## src/rtl/menu_screen_overlay.sv

```systemverilog
// Full-screen menu/splash overlay: streams a ROM image into a frame window and
// draws a blinking highlight bar over the current choice, driven by up/down/select.
module menu_screen_overlay #(
  parameter int unsigned COLOR_W      = 12,
  parameter int unsigned ADDR_W       = 19,
  parameter int unsigned IMG_W        = 600,
  parameter int unsigned IMG_H        = 450,
  parameter int unsigned X0           = 20,
  parameter int unsigned Y0           = 15,
  parameter int unsigned ROM_LAT      = 1,
  parameter int unsigned NUM_CHOICES  = 2,
  parameter int unsigned CH_Y0        = 300,
  parameter int unsigned CH_PITCH     = 40,
  parameter int unsigned CH_H         = 24,
  parameter int unsigned BLINK_FRAMES = 16,
  parameter logic [COLOR_W-1:0] BG_COLOR = {COLOR_W{1'b0}}
) (
  input  logic               clk,
  input  logic               rst_n,
  input  logic               over,
  input  logic               frame_tick,
  input  logic               btn_up,
  input  logic               btn_down,
  input  logic               btn_sel,
  input  logic [9:0]         x,
  input  logic [8:0]         y,
  output logic [ADDR_W-1:0]  rom_addr,
  input  logic [COLOR_W-1:0] rom_data,
  output logic [COLOR_W-1:0] color,
  output logic               active,
  output logic [2:0]         choice,
  output logic               done
);

  typedef enum logic [1:0] {IDLE = 2'd0, SHOW = 2'd1, DONE = 2'd2, HOLD = 2'd3} state_t;

  localparam logic [2:0]  LAST_CH    = 3'(NUM_CHOICES - 1);
  localparam logic [15:0] BLINK_LAST = 16'(BLINK_FRAMES - 1);

  state_t      state;
  logic        up_q, down_q, sel_q;
  logic        up_e, down_e, sel_e;
  logic [15:0] blink_cnt;
  logic        phase;

  logic [31:0]        x_w, y_w, bar_top;
  logic               in_win, in_bar;
  logic [ADDR_W-1:0]  lin_addr;
  logic [ROM_LAT:0]   win_d, bar_d;

  assign up_e   = btn_up   & ~up_q;
  assign down_e = btn_down & ~down_q;
  assign sel_e  = btn_sel  & ~sel_q;

  assign x_w      = {22'd0, x};
  assign y_w      = {23'd0, y};
  assign bar_top  = CH_Y0 + {29'd0, choice} * CH_PITCH;
  assign in_win   = (x_w >= X0) && (x_w < X0 + IMG_W) && (y_w >= Y0) && (y_w < Y0 + IMG_H);
  assign in_bar   = (y_w >= bar_top) && (y_w < bar_top + CH_H);
  assign lin_addr = ADDR_W'((y_w - Y0) * IMG_W + (x_w - X0));

  // Menu FSM, button edge detection and blink timer
  always_ff @(posedge clk or negedge rst_n) begin
    if (!rst_n) begin
      state     <= IDLE;
      active    <= 1'b0;
      choice    <= 3'd0;
      done      <= 1'b0;
      blink_cnt <= 16'd0;
      phase     <= 1'b0;
      up_q      <= 1'b0;
      down_q    <= 1'b0;
      sel_q     <= 1'b0;
    end else begin
      up_q   <= btn_up;
      down_q <= btn_down;
      sel_q  <= btn_sel;
      done   <= 1'b0;
      case (state)
        IDLE: begin
          if (over) begin
            state     <= SHOW;
            active    <= 1'b1;
            choice    <= 3'd0;
            blink_cnt <= 16'd0;
            phase     <= 1'b1;
          end else begin
            active <= 1'b0;
          end
        end
        SHOW: begin
          if (!over) begin
            state  <= IDLE;
            active <= 1'b0;
          end else if (sel_e) begin
            state <= DONE;
            done  <= 1'b1;
            phase <= 1'b1;
          end else begin
            // simultaneous up and down edges cancel out
            if (up_e && !down_e && choice != 3'd0) begin
              choice <= choice - 3'd1;
            end else if (down_e && !up_e && choice != LAST_CH) begin
              choice <= choice + 3'd1;
            end else begin
              choice <= choice;
            end
            if (frame_tick) begin
              if (blink_cnt == BLINK_LAST) begin
                blink_cnt <= 16'd0;
                phase     <= ~phase;
              end else begin
                blink_cnt <= blink_cnt + 16'd1;
              end
            end else begin
              blink_cnt <= blink_cnt;
            end
          end
        end
        DONE: begin
          if (over) begin
            state <= HOLD;
          end else begin
            state  <= IDLE;
            active <= 1'b0;
          end
        end
        HOLD: begin
          if (!over) begin
            state  <= IDLE;
            active <= 1'b0;
          end else begin
            state <= HOLD;
          end
        end
        default: begin
          state  <= IDLE;
          active <= 1'b0;
        end
      endcase
    end
  end

  // Pixel pipeline: S1 address/window compare, window flags delayed to meet rom_data
  always_ff @(posedge clk or negedge rst_n) begin
    if (!rst_n) begin
      rom_addr <= {ADDR_W{1'b0}};
      win_d    <= '0;
      bar_d    <= '0;
      color    <= {COLOR_W{1'b0}};
    end else begin
      rom_addr <= in_win ? lin_addr : {ADDR_W{1'b0}};
      win_d    <= {win_d[ROM_LAT-1:0], in_win};
      bar_d    <= {bar_d[ROM_LAT-1:0], in_bar};
      if (state == IDLE) begin
        color <= {COLOR_W{1'b0}};
      end else if (win_d[ROM_LAT]) begin
        color <= (bar_d[ROM_LAT] && phase) ? ~rom_data : rom_data;
      end else begin
        color <= BG_COLOR;
      end
    end
  end

endmodule

```

## config.mk

```make
export PLATFORM = ihp-sg13g2
export DESIGN_NAME = menu_screen_overlay
export DESIGN_NICKNAME = d
export VERILOG_FILES = /design/src/rtl/menu_screen_overlay.sv
export SDC_FILE = /design/constraint.sdc
export NUM_CORES = 1
export LEC_CHECK = 0
export ABC_AREA = 1
export BUFFER_PORTS_ARGS = -buffer_cell sg13g2_buf_2
export CAP_MARGIN = 15
export CORE_MARGIN = 35
export CORE_UTILIZATION = 40
export CTS_CLUSTER_DIAMETER = 60
export DETAILED_ROUTE_END_ITERATION = 16
export MAX_ROUTING_LAYER = Metal4
export PLACE_DENSITY = 0.59
export SYNTH_ARGS = -nofsm -noshare
export SYNTH_HDL_FRONTEND = slang
export SYNTH_SLANG_ARGS = --single-unit
export TNS_END_PERCENT = 1
```

## constraint.sdc

```tcl
create_clock -name clk -period 3.11 [get_ports clk]
set_input_delay 0.311 -clock clk [delete_from_list [all_inputs] [get_ports clk]]
set_output_delay 0.311 -clock clk [all_outputs]
set_load 0.02 [all_outputs]
```

## ihp-sg13g2_excerpts/config.mk

```make
# Some lines of ihp-sg13g2/config.mk
# The design's config.mk overrides what is set with ?=.
export DONT_USE_CELLS += \
sg13g2_lgcp_1 \
sg13g2_sighold \
sg13g2_slgcp_1 \
sg13g2_dfrbp_2
export IO_PLACER_V ?= Metal2
export IO_PLACER_H ?= Metal3
export MIN_ROUTING_LAYER    ?= Metal2
export MAX_ROUTING_LAYER    ?= Metal5
```

## ihp-sg13g2_excerpts/tech.lef

```lef
# Some lines of ihp-sg13g2/lef/sg13g2_tech.lef
LAYER Metal1
  TYPE ROUTING ;
  DIRECTION HORIZONTAL ;
  PITCH 0.42 ;
  WIDTH 0.16 ;
END Metal1
LAYER Metal2
  TYPE ROUTING ;
  DIRECTION VERTICAL ;
  PITCH 0.48 ;
  WIDTH 0.20 ;
END Metal2
LAYER Metal3
  TYPE ROUTING ;
  DIRECTION HORIZONTAL ;
  PITCH 0.42 ;
  WIDTH 0.20 ;
END Metal3
LAYER Metal4
  TYPE ROUTING ;
  DIRECTION VERTICAL ;
  PITCH 0.48 ;
  WIDTH 0.20 ;
END Metal4
LAYER Metal5
  TYPE ROUTING ;
  DIRECTION HORIZONTAL ;
  PITCH 0.42 ;
  WIDTH 0.20 ;
END Metal5
# Some lines of ihp-sg13g2/lef/sg13g2_stdcell.lef
SITE CoreSite
  CLASS CORE ;
  SIZE 0.48 BY 3.78 ;
END CoreSite
```

## ihp-sg13g2_excerpts/setRC.tcl

```tcl
# Some lines of ihp-sg13g2/setRC.tcl
# Resistance in kohm and capacitance in pF, per um of wire. Final timing uses extracted values instead.
set_layer_rc -layer Metal2 -resistance 2.53519E-03 -capacitance 1.69121E-04
set_layer_rc -layer Metal3 -resistance 1.54329E-03 -capacitance 1.82832E-04
set_layer_rc -layer Metal4 -resistance 6.31424E-04 -capacitance 1.66454E-04
set_layer_rc -layer Metal5 -resistance 6.84051E-04 -capacitance 8.57431E-05
set_wire_rc -signal -resistance 2.07259E-03 -capacitance 1.73072E-04
set_wire_rc -clock -resistance 2.48603E-03 -capacitance 1.44812E-04
```

## ihp-sg13g2_excerpts/cells.lib

```liberty
/* Excerpt of the cell library that the flow read, with its values unchanged. Cells: for some kinds
   of gate, the type with the most total area after synthesis of run 1. It also covers part of the
   worst setup path after synthesis of run 1. Delay tables are given for some arcs of that path, cut
   to the rows and columns near its slews and loads. The other tables are samples, cut to their
   first index points. Everything else is left out. */
/* ihp-sg13g2/lib/sg13g2_stdcell_typ_1p20V_25C.lib */
library (sg13g2_stdcell_typ_1p20V_25C) {
  delay_model : table_lookup;
  capacitive_load_unit (1,pf);
  leakage_power_unit : "1pW";
  time_unit : "1ns";
  voltage_unit : "1V";
  nom_temperature : 25;
  nom_voltage : 1.2;
  operating_conditions (sg13g2_stdcell_typ_1p20V_25C) {
    process : 1;
    temperature : 25;
    voltage : 1.2;
  }
  lu_table_template (TIMING_DELAY_7x7ds1) {
    variable_1 : input_net_transition;
    variable_2 : total_output_net_capacitance;
  }
  power_lut_template (passive_POWER_7x1ds1) {
    variable_1 : input_transition_time;
  }
  cell (sg13g2_a21oi_2) {
    area : 14.5152;
    pin (Y) {
      direction : "output";
      function : "!((A1*A2)+B1)";
      max_capacitance : 0.6;
      timing () {
        related_pin : "A2";
        timing_sense : negative_unate;
        timing_type : combinational;
        cell_fall (TIMING_DELAY_7x7ds1) {
          index_1 ("0.0186, 0.0966, 0.174");
          index_2 ("0.001, 0.0468");
          values ( \
            "0.0407251, 0.137925", \
            "0.0687005, 0.175312", \
            "0.0866366, 0.20758" \
          );
        }
      }
    }
    pin (A1) {
      direction : "input";
      capacitance : 0.00581304;
    }
    pin (A2) {
      direction : "input";
      capacitance : 0.00608028;
    }
    pin (B1) {
      direction : "input";
      capacitance : 0.00564011;
    }
  }
  cell (sg13g2_buf_4) {
    area : 14.5152;
    pin (X) {
      direction : "output";
      function : "A";
      max_capacitance : 1.2;
      timing () {
        related_pin : "A";
        timing_sense : positive_unate;
        timing_type : combinational;
        cell_fall (TIMING_DELAY_7x7ds1) {
          index_1 ("0.0186, 0.0966");
          index_2 ("0.001, 0.0936");
          values ( \
            "0.0624446, 0.126646", \
            "0.0998451, 0.165055" \
          );
        }
      }
    }
    pin (A) {
      direction : "input";
      capacitance : 0.00370215;
    }
  }
  cell (sg13g2_dfrbpq_1) {
    area : 48.9888;
    cell_leakage_power : 510.516;
    pin (Q) {
      direction : "output";
      function : "IQ";
      max_capacitance : 0.3;
    }
    pin (CLK) {
      direction : "input";
      capacitance : 0.00276968;
      internal_power () {
        rise_power (passive_POWER_7x1ds1) {
          index_1 ("0.0186, 0.0966, 0.174");
          values ( \
            "0.0110468, 0.0106605, 0.0106869" \
          );
        }
      }
    }
    pin (D) {
      direction : "input";
      capacitance : 0.00141962;
    }
    pin (RESET_B) {
      direction : "input";
      capacitance : 0.00508666;
    }
    ff (IQ,IQN) {
      clear : "RESET_B'";
      clocked_on : "CLK";
      next_state : "D";
    }
  }
  cell (sg13g2_inv_2) {
    area : 7.2576;
    pin (Y) {
      direction : "output";
      function : "!(A)";
      max_capacitance : 0.6;
      timing () {
        related_pin : "A";
        timing_sense : negative_unate;
        timing_type : combinational;
        cell_rise (TIMING_DELAY_7x7ds1) {
          index_1 ("0.0186, 0.0966");
          index_2 ("0.001, 0.0468");
          values ( \
            "0.0178818, 0.0843021", \
            "0.0336635, 0.126716" \
          );
        }
        cell_fall (TIMING_DELAY_7x7ds1) {
          index_1 ("0.0186, 0.0966, 0.174, 0.3294, 0.6408");
          index_2 ("0.001, 0.0468");
          values ( \
            "0.0173028, 0.0716669", \
            "0.0342181, 0.117249", \
            "0.0429622, 0.15119", \
            "0.0539328, 0.201876", \
            "0.0687964, 0.27678" \
          );
        }
      }
    }
    pin (A) {
      direction : "input";
      capacitance : 0.00567488;
    }
  }
  cell (sg13g2_nand2_1) {
    area : 7.2576;
    cell_leakage_power : 81.2456;
    pin (Y) {
      direction : "output";
      function : "!(A*B)";
      max_capacitance : 0.3;
    }
    pin (A) {
      direction : "input";
      capacitance : 0.00288593;
    }
    pin (B) {
      direction : "input";
      capacitance : 0.00297812;
    }
  }
  cell (sg13g2_nand2_2) {
    area : 10.8864;
    pin (Y) {
      direction : "output";
      function : "!(A*B)";
      max_capacitance : 0.6;
      timing () {
        related_pin : "B";
        timing_sense : negative_unate;
        timing_type : combinational;
        cell_rise (TIMING_DELAY_7x7ds1) {
          index_1 ("0.0186, 0.0966");
          index_2 ("0.001, 0.0468, 0.078");
          values ( \
            "0.0246127, 0.0903247, 0.133784", \
            "0.0487727, 0.133504, 0.17829" \
          );
        }
      }
    }
    pin (A) {
      direction : "input";
      capacitance : 0.00559162;
    }
    pin (B) {
      direction : "input";
      capacitance : 0.00571313;
    }
  }
  cell (sg13g2_nor2_1) {
    area : 7.2576;
    cell_leakage_power : 82.9235;
    pin (Y) {
      direction : "output";
      function : "!(A+B)";
      max_capacitance : 0.3;
    }
    pin (A) {
      direction : "input";
      capacitance : 0.00304068;
    }
    pin (B) {
      direction : "input";
      capacitance : 0.00291906;
    }
  }
  cell (sg13g2_nor2_2) {
    area : 10.8864;
    pin (Y) {
      direction : "output";
      function : "!(A+B)";
      max_capacitance : 0.3;
      timing () {
        related_pin : "B";
        timing_sense : negative_unate;
        timing_type : combinational;
        cell_rise (TIMING_DELAY_7x7ds1) {
          index_1 ("0.0186, 0.0966");
          index_2 ("0.001, 0.0234");
          values ( \
            "0.0310609, 0.0993172", \
            "0.0515849, 0.133242" \
          );
        }
      }
    }
    pin (A) {
      direction : "input";
      capacitance : 0.00580332;
    }
    pin (B) {
      direction : "input";
      capacitance : 0.00560432;
    }
  }
  cell (sg13g2_xnor2_1) {
    area : 14.5152;
    pin (Y) {
      direction : "output";
      function : "!(A^B)";
      max_capacitance : 0.3;
      timing () {
        related_pin : "B";
        timing_sense : non_unate;
        timing_type : combinational;
        cell_rise (TIMING_DELAY_7x7ds1) {
          index_1 ("0.0966, 0.174");
          index_2 ("0.0234, 0.039, 0.0648");
          values ( \
            "0.216223, 0.306536, 0.455278", \
            "0.250497, 0.341779, 0.490536" \
          );
        }
      }
    }
    pin (A) {
      direction : "input";
      capacitance : 0.00562179;
    }
    pin (B) {
      direction : "input";
      capacitance : 0.00508831;
    }
  }
}
```

; Word-level counts from Yosys, hierarchy flattened
; Cells that the tools add are included.
[op_classes]
muxes = 33
bitwise_logic = 8
addsub = 8
n_reduce_logical = 20
mul = 2
n_eq_ne = 14
magnitude_cmp = 6
[op_table]
columns = cell, count
row1 = $mux W16, 5
row2 = $mux W12, 3
row3 = $mul A32 B7 Y16 const B, 1
row4 = $pmux W16 S2, 1
row5 = $add A19 B19 Y19, 1
row6 = $mux W19, 1
row7 = $add A16 B1 Y16 const B, 1
row8 = $eq A16 B4 Y1 const B, 1
row9 = $mux W3, 5
row10 = $reduce_and A5 Y1, 3
row11 = $ne A3 B3 Y1 const B, 4
row12 = $not A12 Y12, 1
row13 = $add A10 B5 Y11 const B, 1
row14 = $lt A9 B11 Y1, 1
row15 = $sub A10 B5 Y11 const B, 1
row16 = $add A9 B9 Y10 const A, 1
row17 = $ge A10 B5 Y1 const B, 1
row18 = $ge A9 B10 Y1, 1
row19 = $lt A10 B10 Y1 const B, 1
row20 = $mux W1, 10
row21 = $ne A2 B2 Y1 const B, 5
row22 = $sub A9 B4 Y10 const B, 1
row23 = $ge A9 B4 Y1 const B, 1
row24 = $logic_and A1 B1 Y1, 9
row25 = 20 further kinds, 31
[word_totals]
register_bits = 62
inputBits = 38
wordCells = 104
out_inout_bits = 36

; Logic depth before layout (Yosys ltp)
; Gate-level depths: netlist of run 1.
[logic_depth]
depth_word = 10
ltp_mapped = 34
mapped_depth_nobuf = 33

; Worst setup path after synthesis of run 1
; No wires, ideal clock.
[synth_timing]
kind = input-to-reg
startpoint = input port y[2]
endpoint = register rom_addr[18]
required_time_ns = 2.988
cell_stages = 29
slack_ns = 0.609
arrival_time_ns = 2.379
path_cell_list = buf_8 > nand2_2 > nor2_2 > xnor2_1 > inv_2 > nand2_2 > nand3_1 > buf_4 > inv_4 > nand3_1 > inv_1 > a21oi_1 > xnor2_1 > xnor2_1 > nand2_1 > inv_2 > nor2_2 > inv_4 > nor2_2 > a21oi_2 > inv_2 > nand2_2 > nand3_1 > inv_2 > nor2_2 > nand3_1 > nand2_2 > nand3_1 > a21oi_2
[synth_between]
elab_chain_cells = 4
word_cells_on_any_way = 8
cone_classes = 2 x add/sub / 1 x mul / 2 x order compare / 1 x mux / 2 x reduce/logical
[synth_lines]
columns = item, line
row1 = "start, declared", 26  ; input logic [8:0] y,
row2 = $sub A9 B4 Y10 / $ge A9 B4 Y1 (equally long branches), "60, 58"
row3 = $mul A32 B7 Y16 / $logic_and A1 B1 Y1 (equally long branches), "60, 58"
row4 = $add A19 B19 Y19 / $logic_and A1 B1 Y1 (equally long branches), "60, 58"
row5 = $mux W19 (*), 152  ; rom_addr <= in_win ? lin_addr : {ADDR_W{1'b0}};
row6 = "end signal, assigned", 147  ; rom_addr <= {ADDR_W{1'b0}};
row7 = "end signal, assigned", 152
row8 = "end, declared", 27  ; output logic [ADDR_W-1:0] rom_addr,
; Every way passes the cells marked *; elsewhere a longest branch is shown, timed or not.
; A chain may end at the register's enable or synchronous reset.

; Worst setup path in the final report of run 1
[layout_timing]
startpoint = input port y[0]
endpoint = register rom_addr[18]
; The elaborated chain is that of the path after synthesis.

; Cells and area after synthesis of run 1, for the excerpt's cell types
[synth_cells_by_type]
columns = cell, count, total_area_um2
row1 = dfrbpq_1, 62, 3037.3
row2 = nand2_1, 128, 929.0
row3 = nor2_1, 91, 660.4
row4 = xnor2_1, 25, 362.9
row5 = nand2_2, 29, 315.7
row6 = inv_2, 9, 65.3
row7 = nor2_2, 6, 65.3
row8 = buf_4, 4, 58.1
row9 = a21oi_2, 3, 43.5
row10 = other types (24), 347, 3078.9
row11 = all cells, 704, 8616.4

; Cell delays on the worst setup path before layout of run 1
; No wires, ideal clock.
[synth_launch]
kind = input-to-reg
input_arrival_ns = 0.3110
[synth_arcs]
columns = cell, pins, edge_in_out, input_transition_ns, load_cap_pF, cell_delay_ns
row1 = buf_8, A to X, rise to rise, 0.0000, 0.0293, 0.0579
row2 = nand2_2, B to Y, rise to fall, 0.0272, 0.0086, 0.0529
row3 = nor2_2, B to Y, fall to rise, 0.0380, 0.0196, 0.0957
row4 = xnor2_1, B to Y, rise to rise, 0.0998, 0.0234, 0.2179
row5 = inv_2, A to Y, rise to fall, 0.2223, 0.0083, 0.0657
row6 = nand2_2, B to Y, fall to rise, 0.0493, 0.0119, 0.0515
row7 = nand3_1, A to Y, rise to fall, 0.0438, 0.0036, 0.0681
row8 = buf_4, A to X, fall to fall, 0.0583, 0.0251, 0.0983
row9 = inv_4, A to Y, fall to rise, 0.0351, 0.0062, 0.0239
row10 = nand3_1, C to Y, rise to fall, 0.0172, 0.0057, 0.0848
row11 = inv_1, A to Y, fall to rise, 0.0767, 0.0030, 0.0420
row12 = a21oi_1, B1 to Y, rise to fall, 0.0323, 0.0087, 0.0454
row13 = [5 not listed], --, --, --, --, --
row14 = inv_4, A to Y, rise to fall, 0.1274, 0.0142, 0.0488
row15 = nor2_2, B to Y, fall to rise, 0.0343, 0.0091, 0.0608
row16 = a21oi_2, A2 to Y, rise to fall, 0.0592, 0.0084, 0.0718
row17 = inv_2, A to Y, fall to rise, 0.0496, 0.0057, 0.0320
row18 = nand2_2, A to Y, rise to fall, 0.0250, 0.0059, 0.0404
row19 = nand3_1, A to Y, fall to rise, 0.0380, 0.0058, 0.0461
row20 = inv_2, A to Y, rise to fall, 0.0496, 0.0111, 0.0386
row21 = nor2_2, B to Y, fall to rise, 0.0282, 0.0128, 0.0704
row22 = nand3_1, C to Y, rise to fall, 0.0728, 0.0055, 0.1030
row23 = nand2_2, A to Y, fall to rise, 0.0732, 0.0153, 0.0593
row24 = nand3_1, A to Y, rise to fall, 0.0506, 0.0059, 0.0850
row25 = a21oi_2, A1 to Y, fall to rise, 0.0773, 0.0014, 0.0625
[synth_path_end]
arrival_time_ns = 2.3792
required_time_ns = 2.9884
slack_ns = 0.6092

==> flow_metrics.py, run 1 <==
metrics = {
    "status": {
        "status": "finished, violations left",
        "violations": "fanout limit",
    },
    "clock_network": {
        "hold_buffers": 0,
        "cts_post_setup_buffers_inserted": 0,
        "cts_max_level": 4,
        "cts_resized": 0,
        "cts_made_buffers": 17,
        "clk_pin_slew_ns": 0.03,
        "clock_latency_ns": 0.29,
        "cts_max_path_buffers": 2,
        "tritoncts": "done",
        "cts-root-buf": "buf_8",
        "clkSinkCount": 62,
    },
    "placement": {
        "post-dp-hpwl_mm": 14.9,
        "routabilityCongestion": 0.662,
        "io_buffers": 73,
    },
    "finish": {
        "syn_to_final_growth_pct": 15.8,
        "fin_nets": 837,
        "fillerInstances": 1316,
        "fin_util_pct": 47.5,
        "layout-drive-gt1-share_pct": 18.4,
        "diodes": 0,
    },
    "floorplan": {
        "n_tap_cell": 0,
        "core_area_um2": 21000,
        "row_count": 38,
        "fp.dieH_um": 217,
        "initial_utilization_pct": 41.0,
        "die-area_um2": 47000,
        "ioPinCount": 74,
        "die-width_um": 217,
    },
    "synth": {
        "synthCells": 704,
        "synth_seq_cells": 62,
        "ys_seq_area_share_pct": 35.3,
        "synthesis.nets": 742,
        "synth_warnings": 1,
        "syn_area_um2": 8620,
        "synthDistinctLibCells": 33,
        "syn_area_per_cell_um2": 12.2,
    },
    "critical_path": {
        "crit_fanout": 8,
        "path_class": "in -> reg",
        "r2r_start": "state[1]",
        "cp_common_cell": "nand3_1",
        "critPathLaunchType": "primary input",
        "crit_family": "simple AND/OR/NAND/NOR gates",
        "worst_path_max_delay_cell": "xnor2_1",
        "crit_start": "y[0]",
        "critPathBufInv": 6,
        "cp-end-kind": "flip-flop",
        "worst_ep_required_time_ns": 3.28,
        "crit_path_max_incr_delay_ns": 0.27,
        "cp.arrival_ns": 2.94,
    },
    "drt": {
        "wire_per_inst_um": 22.1,
        "ant_nets": 0,
        "via_per_inst": 5.77,
        "wl_mm": 17.7,
        "first_pass_iters": 4,
        "drc": 0,
        "initialDrtViolationCount": 229,
        "vias": 4613,
    },
    "sta": {
        "final-hold-violation-count": 0,
        "setup_viol_count_final": 0,
        "fin_worst_skew_ns": 0.00809,
        "max_clock_freq_ghz": 0.361,
        "max-slew-margin-rel_pct": 88.0,
        "worst_pin_slew_ns": 0.302,
        "period_needed_ns": 2.77,
        "setup_tns_ns": 0,
        "rsz0062_at_grt": "no",
        "slew_violations": 0,
        "period_share_pct": 89.2,
        "drv_fanout": 1,
    },
    "pwr": {
        "pwr-share-comb_pct": 29.4,
        "seqPwrFrac_pct": 38.8,
        "p_switching_uw": 922,
        "internal_power_mw": 2.38,
        "netSwitchingFraction_pct": 27.9,
        "ir_worst_vdd_v": 0.0168,
        "p_clk_share_pct": 31.7,
        "p_leak_nw": 739,
        "powerDensity_nw_per_um2": 331,
    },
    "global_routing": {
        "grt_pass1_wl_mm": 28.2,
        "grt_overflow": 0,
        "grt_pass1_vias": 4597,
        "antenna_found_initial": 0,
        "grt_usage_pct": 6.94,
        "grt_start_max_net_pins": 17,
    },
    "worst_hold_path": {
        "hold_class": "in -> reg",
        "min_from": "btn_up",
    },
    "job": {
        "drv_cap": 0,
    },
}
==> cell families (layout without fill, tap and decap cells) <==
family / Yosys count / after routing / share of synthesized area [%]
AOI/OAI and AO/OA: 100 / 100 / 11.1
xor gates and xnor gates: 35 / 35 / 5.90
buffers and inverters: 101 / 196 / 8.09
DFF: 62 / 62 / 35.3
and+or+nand+nor: 406 / 406 / 39.7
==> layer usage <==
| layer | wire length (µm) | GRT usage (%) |
|---|---|---|
| Metal4 | 303 | 0 |
| Metal2 | 9730 | 12.5 |
| Metal5 | 0 | - |
| Metal3 | 7630 | 8.04 |
==> flip-flops by register name (all words and copies together) (netlist names) <==
| register | count |
|---|---|
| color | 12 |
| active | 1 |
| state | 2 |
| blink_cnt | 16 |
| bar_d | 2 |
| done | 1 |
| win_d | 2 |
| phase | 1 |
| down_q | 1 |
| up_q | 1 |
| rom_addr | 19 |
| sel_q | 1 |
| choice | 3 |
==> power groups by stage <==
stage	logic, mW	clock network, mW	registers, mW
after global placement	0.960	0	1.29
after CTS	0.979	1.06	1.28
after detailed placement	0.975	0	1.29
after floorplan	0.672	0	1.34
final	0.973	1.05	1.28
after global routing	1.10	1.10	1.29
==> area by class of cell <==
class                      count  area, µm²  share of cell area, %
clock buffer                  17        749                   7.51
clock inverter                 2       10.9                  0.109
inverter                      83        484                   4.85
multi-input combinational    541       4880                   48.9
sequential                    62       3040                   30.4
timing repair buffer          94        815                   8.16
==> through the flow <==
stage / instance area, µm² / hold slack, ns / power, mW / setup WS (ns) / std cells
final: 9980 / 0.110 / 3.30 / 0.337 / 799
after global routing: 9980 / 0.0782 / 3.49 / 0.0328 / 799
after CTS: 9980 / 0.103 / 3.33 / 0.367 / 799
after detailed placement: 9220 / 0.184 / 2.27 / 0.0737 / 780
after global placement: 9220 / 0.186 / 2.25 / 0.132 / 780
after floorplan: 8620 / 0.184 / 2.01 / 0.609 / 704
==> placed cells by master (no fill, tap or decap), types with 2 or more instances in the layout <==
master and n:
a21o_1 5, a21oi_1 53, a21oi_2 3, a22oi_1 4, and2_1 7, buf_1 21, buf_16 16, buf_2 73
dfrbpq_1 62, inv_1 73, inv_2 9, inv_4 3, nand2_1 128, nand2_2 29, nand2b_1 18, nand2b_2 3
nand3_1 55, nand3b_1 4, nand4_1 6, nor2_1 91, nor2_2 6, nor2b_1 26, nor2b_2 3, nor3_1 22
nor4_1 4, o21ai_1 34, or2_1 2, xnor2_1 25, xor2_1 10
==> synthesized netlist by cell type <==
cell type	instances	area (µm²)
nand3_1	55	499
nor3_1	22	200
nor2_2	6	65.3
nor2_1	91	660
and3_1	1	12.7
nor2b_2	3	38.1
buf_2	2	18.1
buf_1	9	65.3
nand2_1	128	929
and2_1	7	63.5
inv_2	9	65.3
xnor2_1	25	363
inv_4	3	32.7
nand2b_1	18	163
a21oi_2	3	43.5
nor3_2	1	16.3
nand2_2	29	316
buf_4	4	58.1
nor2b_1	26	236
inv_1	71	386
nand2b_2	3	43.5
nor4_1	4	43.5
dfrbpq_1	62	3040
xor2_1	10	145
or2_1	2	18.1
nand4_1	6	65.3
a221oi_1	1	14.5
a22oi_1	4	43.4
a21o_1	5	63.5
a21oi_1	53	481
buf_8	3	70.8
o21ai_1	34	308
nand3b_1	4	50.8
==> final timing paths <==
path / end / slack [ns] / cells past startpoint
min in group asynchronous: color[2] / 0.23 / 1
setup / recovery: rom_addr[18] / 0.34 / 27
hold / removal: up_q / 0.11 / 1
max in group asynchronous: choice[1] / 2.11 / 4
hold reg to reg: win_d[1] / 0.19 / 0
setup reg to reg: blink_cnt[15] / 0.98 / 17
Note: power is estimated with default switching activity, not from simulation.
==> run 2, diff against run 1 <==
Settings changed: CORE_UTILIZATION 40 to 34, PLACE_DENSITY 0.59 to 0.52.
==> run 2 against run 1 <==
Combinational power decreased by 0.4%. Design area is essentially flat. Via count is 2.6% lower. Die area grew 12%. Critical path type unchanged. Highest routed layer unchanged. First-iteration DRC count is 9.6% lower. Non-clock buffer count grew 1. Fmax is 2.5% higher. Sequential power is essentially flat. The run still ends with fanout limit unresolved. Clock skew hardly changed. Sequential share of layout area about the same. Critical endpoint unchanged.
==> flow_metrics.py, run 2 (same netlist as run 1, synthesis figures left out) <==
metrics = {
    "status": {
        "status": "finished, violations left",
        "violations": "fanout limit",
    },
    "sta": {
        "drv_fanout": 1,
        "rsz0062_at_grt": "no",
        "max-slew-margin-rel_pct": 88.8,
        "setup_tns_ns": 0,
        "fin_worst_skew_ns": 0.00785,
        "holdWs_ns": 0.109,
        "period_needed_ns": 2.71,
        "worst_pin_slew_ns": 0.280,
        "setup_viol_count_final": 0,
        "slew_violations": 0,
        "final-hold-violation-count": 0,
        "period_share_pct": 87.0,
        "max_clock_freq_ghz": 0.370,
    },
    "finish": {
        "fillerInstances": 1611,
        "layout-drive-gt1-share_pct": 18.5,
        "largest_reg_flops": 19,
        "layout_common_cells": "nand2_1 (128), nor2_1 (91), buf_2 (74)",
        "regMostFlops": "rom_addr",
        "syn_to_final_growth_pct": 15.9,
        "diodes": 0,
        "fin_nets": 838,
        "top_regs": "rom_addr x19, blink_cnt x16, color x12",
        "final_common_cell": "nand2_1",
    },
    "floorplan": {
        "die-area_um2": 52500,
        "n_tap_cell": 0,
        "row_count": 41,
        "die-width_um": 229,
        "ioPinCount": 74,
        "fp.dieH_um": 229,
        "core_area_um2": 24600,
        "initial_utilization_pct": 35.0,
    },
    "pwr": {
        "powerDensity_nw_per_um2": 331,
        "p_clk_share_pct": 31.8,
        "seqPwrFrac_pct": 38.8,
        "netSwitchingFraction_pct": 27.8,
        "p_leak_nw": 963,
        "internal_power_mw": 2.38,
        "ir_worst_vdd_v": 0.0104,
        "p_switching_uw": 920,
        "pwr-share-comb_pct": 29.3,
    },
    "critical_path": {
        "worst_ep_required_time_ns": 3.28,
        "critPathBufInv": 4,
        "ff2ff_path_depth": 17,
        "cp-end-kind": "flip-flop",
        "r2r_start": "state[1]",
        "rr_endpoint": "blink_cnt[15]",
        "crit_path_max_incr_delay_ns": 0.25,
        "cp.arrival_ns": 2.87,
        "crit_family": "simple AND/OR/NAND/NOR gates",
        "worst_path_max_delay_cell": "nand3_1",
        "crit_fanout": 8,
        "cp_common_cell": "nand3_1",
        "cp.depth": 27,
        "r2r_slack_ns": 0.86,
        "critPathLaunchType": "primary input",
        "path_class": "in -> reg",
    },
    "clock_network": {
        "cts_post_setup_buffers_inserted": 0,
        "clkSinkCount": 62,
        "tritoncts": "done",
        "hold_buffers": 0,
        "cts_max_level": 4,
        "clock_latency_ns": 0.29,
        "cts_made_buffers": 17,
        "cts_max_path_buffers": 2,
        "cts_resized": 0,
        "cts-root-buf": "buf_8",
        "clk_pin_slew_ns": 0.03,
    },
    "drt": {
        "initialDrtViolationCount": 207,
        "ant_nets": 0,
        "wl_mm": 17.8,
        "via_per_inst": 5.61,
        "drc": 0,
        "first_pass_iters": 4,
        "wire_per_inst_um": 22.3,
        "vias": 4491,
    },
    "job": {
        "drv_cap": 0,
    },
    "placement": {
        "routabilityCongestion": 0.650,
        "post-dp-hpwl_mm": 15.2,
        "io_buffers": 73,
    },
    "worst_hold_path": {
        "min_from": "btn_up",
        "hold_end": "up_q",
        "hold_depth": 1,
        "hold_class": "in -> reg",
    },
    "global_routing": {
        "grt_pass1_vias": 4612,
        "grt_overflow": 0,
        "antenna_found_initial": 0,
        "grt_start_max_net_pins": 17,
        "grt_usage_pct": 6.38,
        "grt_pass1_wl_mm": 28.4,
    },
}
run 2: changes by cell type in the layout (fill, tap and decap cells not counted):
cell,change
buf_2,+1
run 2: stage by stage:
stage	utilization (%)	total power [mW]	setup slack, ns	cell area [µm²]	instances
floorplan	-	2.01	0.609	8620	704
global placement	37.5	2.26	0.175	9230	781
detailed placement	37.5	2.27	0.122	9230	781
CTS	40.6	3.33	0.418	9990	800
global route	40.6	3.50	0.0825	9990	800
finish	40.6	3.30	0.404	9990	800
run 2: layer usage:
metal | routed length (µm) | vias up | GRT usage, %
Metal5 | 0 | - | -
Metal4 | 110 | 0 | 0
Metal3 | 7390 | 34 | 7.08
Metal2 | 10300 | 1968 | 11.9
Metal1 | - | 2489 | -
run 2: area by class of cell:
type	instances	area [µm²]	share of cell area, %
multi-input cells	541	4880	48.9
flip-flops and latches	62	3040	30.4
repair buffers	95	824	8.25
clock buffers	17	749	7.50
inverters	83	484	4.85
clock inverters	2	10.9	0.109
run 2: power groups by stage:
stage | clock network, mW | logic [mW] | registers [mW]
after floorplan | 0 | 0.672 | 1.34
after global placement | 0 | 0.972 | 1.29
after detailed placement | 0 | 0.978 | 1.29
after CTS | 1.07 | 0.981 | 1.28
after global routing | 1.11 | 1.10 | 1.29
final | 1.05 | 0.969 | 1.28
run 2: worst reg2reg max path, stage by stage (launching register included):
cell and delay [ns]:
dfrbpq_1 0.19, nor2_1 0.14, nand2_1 0.12, inv_1 0.05
o21ai_1 0.14, nor2_1 0.15, nand3_1 0.14, nor2b_1 0.14
nand2_1 0.09, nor2b_1 0.12, nand2_1 0.09, nor2b_1 0.13
nand2_1 0.10, nor2b_1 0.14, nand2_1 0.10, nor2_1 0.11
nor2_1 0.05, nor3_1 0.10
run 2: worst max-delay path by stage:
stage | to | from
final | rom_addr[18] | y[2]
after global routing | rom_addr[15] | y[2]
after CTS | rom_addr[18] | y[2]
after detailed placement | rom_addr[18] | y[2]
after global placement | rom_addr[18] | y[2]
after floorplan | rom_addr[18] | y[2]
